### config.mk
export PLATFORM = asap7
export DESIGN_NAME = sensor_conditioner_flat
export DESIGN_NICKNAME = d
export VERILOG_FILES = /design/src/rtl/sensor_conditioner_if.sv /design/src/rtl/sensor_conditioner.sv /design/src/flat_wrapper.sv
export SDC_FILE = /design/constraint.sdc
export NUM_CORES = 1
export LEC_CHECK = 0
export ABC_AREA = 1
export BUFFER_PORTS_ARGS = -buffer_cell BUFx2_ASAP7_75t_R
export CAP_MARGIN = 15
export CORE_ASPECT_RATIO = 1.75
export CORE_MARGIN = 1
export CORE_UTILIZATION = 40
export CORNER = BC
export DETAILED_ROUTE_END_ITERATION = 12
export SKIP_LAST_GASP = 1
export SLEW_MARGIN = 20
export SYNTH_ARGS = -nofsm -noshare
export SYNTH_HDL_FRONTEND = slang
export SYNTH_SLANG_ARGS = --single-unit
### constraint.sdc
# times in ps, capacitances in fF
create_clock -name clk -period 331 [get_ports clk]
set_input_delay 66.2 -clock clk [delete_from_list [all_inputs] [get_ports clk]]
set_output_delay 66.2 -clock clk [all_outputs]
set_load 1 [all_outputs]
### src/rtl/sensor_conditioner_if.sv
// Alarm front-end bundle: raw detector/ADC inputs in, clean registered alarm levels out.
interface sensor_conditioner_if;
    logic [7:0] smoke_data;
    logic       smoke_valid;
    logic       glp_raw;
    logic       fe_raw;
    logic       btn_apag_raw;
    logic       humoa;
    logic       humom;
    logic       glp;
    logic       fe;
    logic       apagsis;
    logic       sample_err;

    modport master (
        output smoke_data, smoke_valid, glp_raw, fe_raw, btn_apag_raw,
        input  humoa, humom, glp, fe, apagsis, sample_err
    );

    modport slave (
        input  smoke_data, smoke_valid, glp_raw, fe_raw, btn_apag_raw,
        output humoa, humom, glp, fe, apagsis, sample_err
    );
endinterface

### src/rtl/sensor_conditioner.sv
// Alarm input conditioning: sync + debounce of digital detectors, smoke level
// classification with hysteresis, and a sample-stream watchdog that fails safe to ALTO.
//
// state     | meaning
// ST_NORMAL | smoke below medium threshold
// ST_MEDIO  | medium smoke (humom)
// ST_ALTO   | high smoke (humoa), also forced when the sample stream stalls
module sensor_conditioner #(
    parameter int          DB_CYCLES = 16,
    parameter logic [7:0]  HUMO_MED  = 8'd80,
    parameter logic [7:0]  HUMO_ALTO = 8'd160,
    parameter logic [7:0]  HYST      = 8'd8,
    parameter int          TO_CYCLES = 1000
) (
    input  logic                  clk,
    input  logic                  reset,
    sensor_conditioner_if.slave   bus
);
    localparam int         DBW  = $clog2(DB_CYCLES + 1);
    localparam int         TOW  = $clog2(TO_CYCLES + 1);
    localparam logic [7:0] LO_M = HUMO_MED - HYST;
    localparam logic [7:0] LO_A = HUMO_ALTO - HYST;

    typedef enum logic [1:0] {ST_NORMAL, ST_MEDIO, ST_ALTO} state_t;

    // channel order: [0] glp, [1] fe, [2] button
    logic [2:0]           raw;
    logic [2:0]           sync1_q, sync1_d;
    logic [2:0]           sync2_q, sync2_d;
    logic [2:0]           level_q, level_d;
    logic [2:0][DBW-1:0]  db_cnt_q, db_cnt_d;
    logic                 btn_prev_q, btn_prev_d;
    logic                 apag_q, apag_d;
    state_t               state_q, state_d;
    logic [TOW-1:0]       to_cnt_q, to_cnt_d;
    logic                 err_q, err_d;

    assign raw = {bus.btn_apag_raw, bus.fe_raw, bus.glp_raw};

    always_comb begin
        sync1_d    = raw;
        sync2_d    = sync1_q;
        level_d    = level_q;
        db_cnt_d   = '0;
        for (int i = 0; i < 3; i++) begin
            if (sync2_q[i] != level_q[i]) begin
                if (db_cnt_q[i] == DBW'(DB_CYCLES - 1))
                    level_d[i] = ~level_q[i];
                else
                    db_cnt_d[i] = db_cnt_q[i] + DBW'(1);
            end
        end
        btn_prev_d = level_q[2];
        apag_d     = apag_q ^ (level_q[2] & ~btn_prev_q);
    end

    always_comb begin
        state_d  = state_q;
        to_cnt_d = to_cnt_q;
        err_d    = err_q;
        if (bus.smoke_valid) begin
            // A valid sample always beats expiry; while stalled state_q is already ALTO.
            to_cnt_d = '0;
            err_d    = 1'b0;
            case (state_q)
                ST_NORMAL: begin
                    if (bus.smoke_data >= HUMO_ALTO)     state_d = ST_ALTO;
                    else if (bus.smoke_data >= HUMO_MED) state_d = ST_MEDIO;
                end
                ST_MEDIO: begin
                    if (bus.smoke_data >= HUMO_ALTO)     state_d = ST_ALTO;
                    else if (bus.smoke_data < LO_M)      state_d = ST_NORMAL;
                end
                ST_ALTO: begin
                    if (bus.smoke_data < LO_M)           state_d = ST_NORMAL;
                    else if (bus.smoke_data < LO_A)      state_d = ST_MEDIO;
                end
                default: state_d = ST_NORMAL;
            endcase
        end else if (to_cnt_q != TOW'(TO_CYCLES)) begin
            to_cnt_d = to_cnt_q + TOW'(1);
            if (to_cnt_q == TOW'(TO_CYCLES - 1)) begin
                err_d   = 1'b1;
                state_d = ST_ALTO;
            end
        end
    end

    always_ff @(posedge clk or posedge reset) begin
        if (reset) begin
            sync1_q    <= '0;
            sync2_q    <= '0;
            level_q    <= '0;
            db_cnt_q   <= '0;
            btn_prev_q <= 1'b0;
            apag_q     <= 1'b0;
            state_q    <= ST_NORMAL;
            to_cnt_q   <= '0;
            err_q      <= 1'b0;
        end else begin
            sync1_q    <= sync1_d;
            sync2_q    <= sync2_d;
            level_q    <= level_d;
            db_cnt_q   <= db_cnt_d;
            btn_prev_q <= btn_prev_d;
            apag_q     <= apag_d;
            state_q    <= state_d;
            to_cnt_q   <= to_cnt_d;
            err_q      <= err_d;
        end
    end

    assign bus.glp        = level_q[0];
    assign bus.fe         = level_q[1];
    assign bus.apagsis    = apag_q;
    assign bus.humom      = (state_q == ST_MEDIO);
    assign bus.humoa      = (state_q == ST_ALTO);
    assign bus.sample_err = err_q;
endmodule
### src/flat_wrapper.sv
// flat-port wrapper written by rule: the top's interface ports become plain ports
module sensor_conditioner_flat 
#(
    parameter int          DB_CYCLES = 16,
    parameter logic [7:0]  HUMO_MED  = 8'd80,
    parameter logic [7:0]  HUMO_ALTO = 8'd160,
    parameter logic [7:0]  HYST      = 8'd8,
    parameter int          TO_CYCLES = 1000
)
  (clk, reset, bus_smoke_data, bus_smoke_valid, bus_glp_raw, bus_fe_raw, bus_btn_apag_raw, bus_humoa, bus_humom, bus_glp, bus_fe, bus_apagsis, bus_sample_err);
  sensor_conditioner_if bus_i ();
  input  logic clk;
  input  logic reset;
  input wire logic [$bits(bus_i.smoke_data)-1:0] bus_smoke_data;
  input wire logic [$bits(bus_i.smoke_valid)-1:0] bus_smoke_valid;
  input wire logic [$bits(bus_i.glp_raw)-1:0] bus_glp_raw;
  input wire logic [$bits(bus_i.fe_raw)-1:0] bus_fe_raw;
  input wire logic [$bits(bus_i.btn_apag_raw)-1:0] bus_btn_apag_raw;
  output wire logic [$bits(bus_i.humoa)-1:0] bus_humoa;
  output wire logic [$bits(bus_i.humom)-1:0] bus_humom;
  output wire logic [$bits(bus_i.glp)-1:0] bus_glp;
  output wire logic [$bits(bus_i.fe)-1:0] bus_fe;
  output wire logic [$bits(bus_i.apagsis)-1:0] bus_apagsis;
  output wire logic [$bits(bus_i.sample_err)-1:0] bus_sample_err;
  assign bus_i.smoke_data = bus_smoke_data;
  assign bus_i.smoke_valid = bus_smoke_valid;
  assign bus_i.glp_raw = bus_glp_raw;
  assign bus_i.fe_raw = bus_fe_raw;
  assign bus_i.btn_apag_raw = bus_btn_apag_raw;
  assign bus_humoa = bus_i.humoa;
  assign bus_humom = bus_i.humom;
  assign bus_glp = bus_i.glp;
  assign bus_fe = bus_i.fe;
  assign bus_apagsis = bus_i.apagsis;
  assign bus_sample_err = bus_i.sample_err;
  sensor_conditioner #(.DB_CYCLES(DB_CYCLES), .HUMO_MED(HUMO_MED), .HUMO_ALTO(HUMO_ALTO), .HYST(HYST), .TO_CYCLES(TO_CYCLES)) u_core (.clk(clk), .reset(reset), .bus(bus_i));
endmodule
==> run metrics, run 1 <==
Top Family by Delay on Critical Path=flip-flops; cell area after synthesis=around 28 µm²; post-route clock period utilization=between 60 and 70%; DRT iter0 DRCs=7; Slew Viols, Final=0; Crit-path slowest cell=DFFASRHQNx1; post-synthesis sequential area ratio=a little over half; Setup Total Neg Slack=0 ps; placed cells=~330; Clock Latency Late Sink=42 ps; Worst-path clk slew=around 18 ps; setup violators final=0; largest net degree at the start of global routing=24; global placement routability congestion=between 0.5 and 0.6; clock buffer depth=2; Initial Utilization=between 40% and 50%; Min-Delay Path Class=in -> reg; Register Area=14.78 µm²; flops & latches, synth=39; core area=68.23 µm²; die height=about 13 µm; Yosys warning count=1; Gate Count Post-Synth=between 150 and 200; Leak Pwr=14.91 nW; CP max stage delay=about 56 ps; detailed-route DRC error count=0; CP most frequent cell=INVx1; IO buf count=16; Die Wd=between 8 and 9 µm; worst-path fanout max=5; Core Util, Final=between 50% and 60%; Buffers & Inverters on Critical Path=3; WP data arrival=between 150 and 200 ps; CP Cell Sequence=INVx1 -> NAND2x1 -> INVx1 -> BUFx2; Avg Cell Area, Syn=about 0.15 µm²; CTS resizes=0; Inserted Clock Buffers=5; final hold vios=0; IO Pins=20; post-CTS setup-driven buffer insertion count=0; share of cells above drive strength 1=a little under a quarter; Total GRT Usage=4.876%; fillcell total=388; # diodes=0; router iterations before antenna repair=2; Peak Freq=4561 MHz; Top FF cell, synth=DFFASRHQNx1; Site Rows=40; commonest cells after routing, fill and taps aside=39 x DFFASRHQNx1, 39 x TIEHIx1, 37 x INVx1; P&R area growth vs syn=20.95%; Power Dens Cells=about 9400 mW/mm²; hold_buf cts=0; skew final=about 2.4 ps; Max-Cap Viols=0; CP Class=reg -> out; Required @ worst endpoint=265 ps; DP HPWL=roughly 310 µm; top sig layer=M5; nets=approximately 270; DR WL M4=approximately 20 µm; TritonCTS clock tree=built; Yosys cell types=27; gr ovfl total=0; startpoint types=flip-flop; clock root buffer=BUFx4; maximum vdd drop=around 0.0030 V; Min Clock Period, post-route=approximately 220 ps; wire per inst=~1.2 µm; M3 Routed Length=between 200 and 250 µm; via density per instance=about 5.0; vias after detailed routing=between 1500 and 2000; non-filler instance count after layout=roughly 330; number of H-tree levels=2; RSZ-0062 raised after global routing=false; Critical Path Sink Type=output port; first-pass GRT wire length=669 µm; ys async rst share=100.0%; CTS sink cnt=39; status=completed; Worst Tran Pin Value=around 150 ps; Multi-input gate area=11.21 µm²; vias in the first global route=1571; Routed WL=406 µm; die area=109.8 µm²; antenna-violating nets left=0; Max-Slew Margin vs Limit=a little over half; M2 wire length=about 140 µm
## logic make-up (layout without fill, tap and decap cells)
group / Yosys count / count (layout) / share of synthesized area (%)
compound gates: 28 / 28 / 10.50
xor+xnor: 7 / 7 / 3.963
other cells: 1 / 39 / 0.1544
simple gates: 73 / 73 / 25.12
flops: 39 / 39 / 52.19
buf+inv: 44 / 67 / 8.080
## path summary, 6_finish.rpt
check	startpoint	endpoint	slack [ps]	depth (start not counted)
max in group asynchronous	reset	u_core.db_cnt_q[14]	204	3
hold reg to reg	u_core.sync1_q[2]	u_core.sync2_q[2]	29	1
min in group asynchronous	reset	u_core.btn_prev_q	59	2
hold / removal	bus_glp_raw	u_core.sync1_q[0]	21	1
setup / recovery	u_core.state_q[1]	bus_humoa	112	4
setup reg to reg	u_core.to_cnt_q[3]	u_core.to_cnt_q[7]	164	7
## layout make-up
class,instances,area share (%)
sequential,39,43.15
multi-input combinational,108,32.72
tap,80,6.809
inverter,42,5.915
tie,39,4.979
timing repair buffer,17,3.660
clock buffer,7,2.511
clock inverter,1,0.2553
## cell usage after synthesis, types with 3 or more instances
cell type | number | area (µm²)
DFFASRHQNx1 | 39 | 14.78
INVx2 | 3 | 0.1750
NAND2x1 | 23 | 2.012
XNOR2x2 | 3 | 0.4811
AND2x2 | 4 | 0.3499
OAI21x1 | 9 | 1.050
OA21x2 | 8 | 0.8165
INVx1 | 37 | 1.618
NAND3x1 | 4 | 0.6415
NOR2x1 | 14 | 1.225
AND3x1 | 20 | 1.750
XOR2x2 | 4 | 0.6415
AO21x1 | 7 | 0.6124
## layer usage
metal,GRT usage [%],vias to the layer above
M7,0,-
M1,-,669
M2,8.854,934
M5,1.914,0
M3,10.89,34
M6,0,0
M4,2.047,14
## flip-flops by register name, indices dropped and copies added (netlist names)
| name | cells |
|---|---|
| u_core.state_q | 2 |
| u_core.btn_prev_q | 1 |
| u_core.sync1_q | 3 |
| u_core.sync2_q | 3 |
| u_core.db_cnt_q | 15 |
| u_core.level_q | 3 |
| u_core.bus.apagsis | 1 |
| u_core.bus.sample_err | 1 |
| u_core.to_cnt_q | 10 |
## power breakdown
part	switching, mW	internal (mW)
sequential	0.00941	0.125
clock	0.0599	0.0651
combinational	0.0383	0.0233
## per-stage QoR
step / hold WS, ps / cell area (µm²) / setup slack, ps / power, mW
2_1_floorplan: 30.83 / 29.99 / 161.8 / 0.1881
3_3_place_gp: 31.15 / 33.32 / 126.6 / 0.2000
6_report: 20.86 / 34.26 / 111.7 / 0.3215
3_5_place_dp: 31.35 / 33.32 / 125.8 / 0.2004
5_1_grt: 18.91 / 34.26 / 105.2 / 0.3338
4_1_cts: 20.40 / 34.26 / 109.5 / 0.3255
No activity file was read; power rests on OpenSTA's default activity.
==> run 2: changes to the inputs <==
==> constraint.sdc (replaced) <==
# times in ps, capacitances in fF
create_clock -name clk -period 200 [get_ports clk]
set_input_delay 40 -clock clk [delete_from_list [all_inputs] [get_ports clk]]
set_output_delay 40 -clock clk [all_outputs]
set_load 1 [all_outputs]
==> run 2 against run 1 <==
  * Routed wire length down 7.6%
  * Combinational power up 82%
  * Clock-buffer cell count down 1
  * Critical path type unchanged
  * Clock power up 63%
  * Via count down 0.12%
  * Flip-flop and latch count unchanged
  * Critical path depth unchanged
  * Clock skew up 0.27 ps
  * Global-route usage down 0.16 points
  * Sequential power up 64%
  * Register-to-register slack worse by 130 ps
==> run metrics, run 2 (same netlist as run 1, synthesis figures left out) <==
first-pass GRT wire length=about 670 µm; M2 wire length=133 µm; antenna-violating nets left=0; Leak Pwr=around 15 nW; worst hold margin=6.266 ps; Worst-path clk slew=19 ps; Routed WL=around 380 µm; biggest regs=u_core.db_cnt_q x15, u_core.to_cnt_q x10; Power, Total=between 0.5 and 0.6 mW; clock buffer depth=2; Peak Freq=~5400 MHz; post-route clock period utilization=92.45%; detailed-route DRC error count=0; hold path start=bus_glp_raw; Min Clock Period, post-route=approximately 180 ps; router iterations before antenna repair=2; WP data arrival=roughly 140 ps; Inserted Clock Buffers=5; via density per instance=between 4 and 5; final setup margin=about 15 ps; DP Worst Slack=approximately 37 ps; Max-Cap Viols=0; Critical Path Sink Type=output port; CTS resizes=0; DRT iter0 DRCs=18; status=completed; CP Class=reg -> out; IO buf count=16; vias after detailed routing=approximately 1600; CP Cell Sequence=INVx1 -> NAND2x1 -> INVx1 -> BUFx2; gr ovfl total=0; clock root buffer=BUFx4; Power Dens Cells=approximately 15000 mW/mm²; non-filler instance count after layout=between 300 and 400; Design Area, Final=~35 µm²; nets=between 200 and 300; Required @ worst endpoint=160 ps; Total GRT Usage=between 4 and 5%; die height=~13 µm; Reg with most FFs=u_core.db_cnt_q; DP HPWL=284.5 µm; Site Rows=40; RR Endpoint=u_core.to_cnt_q[7]; fillcell total=around 390; vias in the first global route=roughly 1600; Hold Path Sink=u_core.sync1_q[0]; Initial Utilization=41.52%; max FFs per register=15; Max-Slew Margin vs Limit=about three quarters; Critical path origin=u_core.state_q[0]; startpoint types=flip-flop; cell depth of the worst hold path=2; share of cells above drive strength 1=roughly a quarter; CP max stage delay=between 40 and 50 ps; commonest cells after routing, fill and taps aside=39 x DFFASRHQNx1, 39 x TIEHIx1, 37 x INVx1; number of H-tree levels=2; Setup Total Neg Slack=0 ps; P&R area growth vs syn=22.54%; worst-path fanout max=3; TritonCTS clock tree=built; RSZ-0062 raised after global routing=false; IO Pins=20; largest net degree at the start of global routing=40; worst r2r path cells=7; Cell Area, Placed=about 33 µm²; DR WL M4=approximately 21 µm; # diodes=0; Clock Latency Late Sink=42 ps; Die Wd=8.361 µm; die area=between 100 and 150 µm²; R2R setup slack=~34 ps; skew final=2.718 ps; core area=a little under 70 µm²; CTS sink cnt=39; setup violators final=0; Worst Tran Pin Value=between 80 and 90 ps; final hold vios=0; CP most frequent cell=INVx1; Core Util, Final=about half; Min-Delay Path Class=in -> reg; wire per inst=1.106 µm; Worst R2R Start=u_core.to_cnt_q[3]; placed cells=around 330; maximum vdd drop=around 0.0047 V; M3 Routed Length=206 µm; Crit-path slowest cell=DFFASRHQNx1; Slew Viols, Final=0; global placement routability congestion=0.4896
-- run 2: changes by cell type in the layout (fill, tap and decap cells not counted) --
| cell | before | now |
|---|---|---|
| INVx4 | 2 | 1 |
| BUFx3 | 1 | 4 |
| BUFx12 | 0 | 1 |
| BUFx2 | 16 | 19 |
| BUFx8 | 2 | 0 |
| INVx3 | 0 | 1 |
| INVx5 | 0 | 1 |
-- run 2: power breakdown --
group	internal, mW	total [mW]	switching (mW)
logic	0.0455	0.112	0.0669
registers	0.207	0.221	0.0133
clock network	0.100	0.204	0.104
total	0.353	0.537	0.184
-- run 2: worst max path at each step --
stage	end	slack, ps	cells after the start
4_1_cts	bus_humoa	5	4
5_1_grt	bus_humom	8	4
3_3_place_gp	u_core.to_cnt_q[7]	37	6
3_5_place_dp	u_core.to_cnt_q[7]	37	6
6_report	bus_humom	15	4
2_1_floorplan	u_core.to_cnt_q[7]	44	7
-- run 2: worst max-delay path, delay by kind of cell, from the launching register on --
kind / cells / cell delay, ps
buffers and inverters: 3 / 38
flip-flops: 1 / 49
AND/OR/NAND/NOR: 1 / 15
-- run 2: routing by layer --
layer / global-route usage, % / share of wire [%] / up-vias
M7: 0 / 0 / -
M6: 0 / 0 / 0
M5: 2.027 / 3.5 / 0
M4: 2.124 / 5.6 / 13
M3: 10.06 / 55 / 37
M2: 8.890 / 35 / 918
M1: - / - / 681
-- run 2: what timing repair did --
action / CTS / global route
hold endpoints to repair: 3 / 0
hold buffers: 3 / 0
setup buffers: 0 / 2
setup endpoints to repair: 0 / 1
-- run 2: cell type report --
type	count	area [µm²]	share of cell area, %
Clock buffer	6	0.7436	2.142
Clock inverter	2	0.1750	0.5040
Inverter	42	2.027	5.838
Multi-Input combinational cell	108	11.21	32.30
Sequential cell	39	14.78	42.59
Tap cell	80	2.333	6.720
Tie cell	39	1.706	4.914
Timing Repair Buffer	23	1.735	4.998
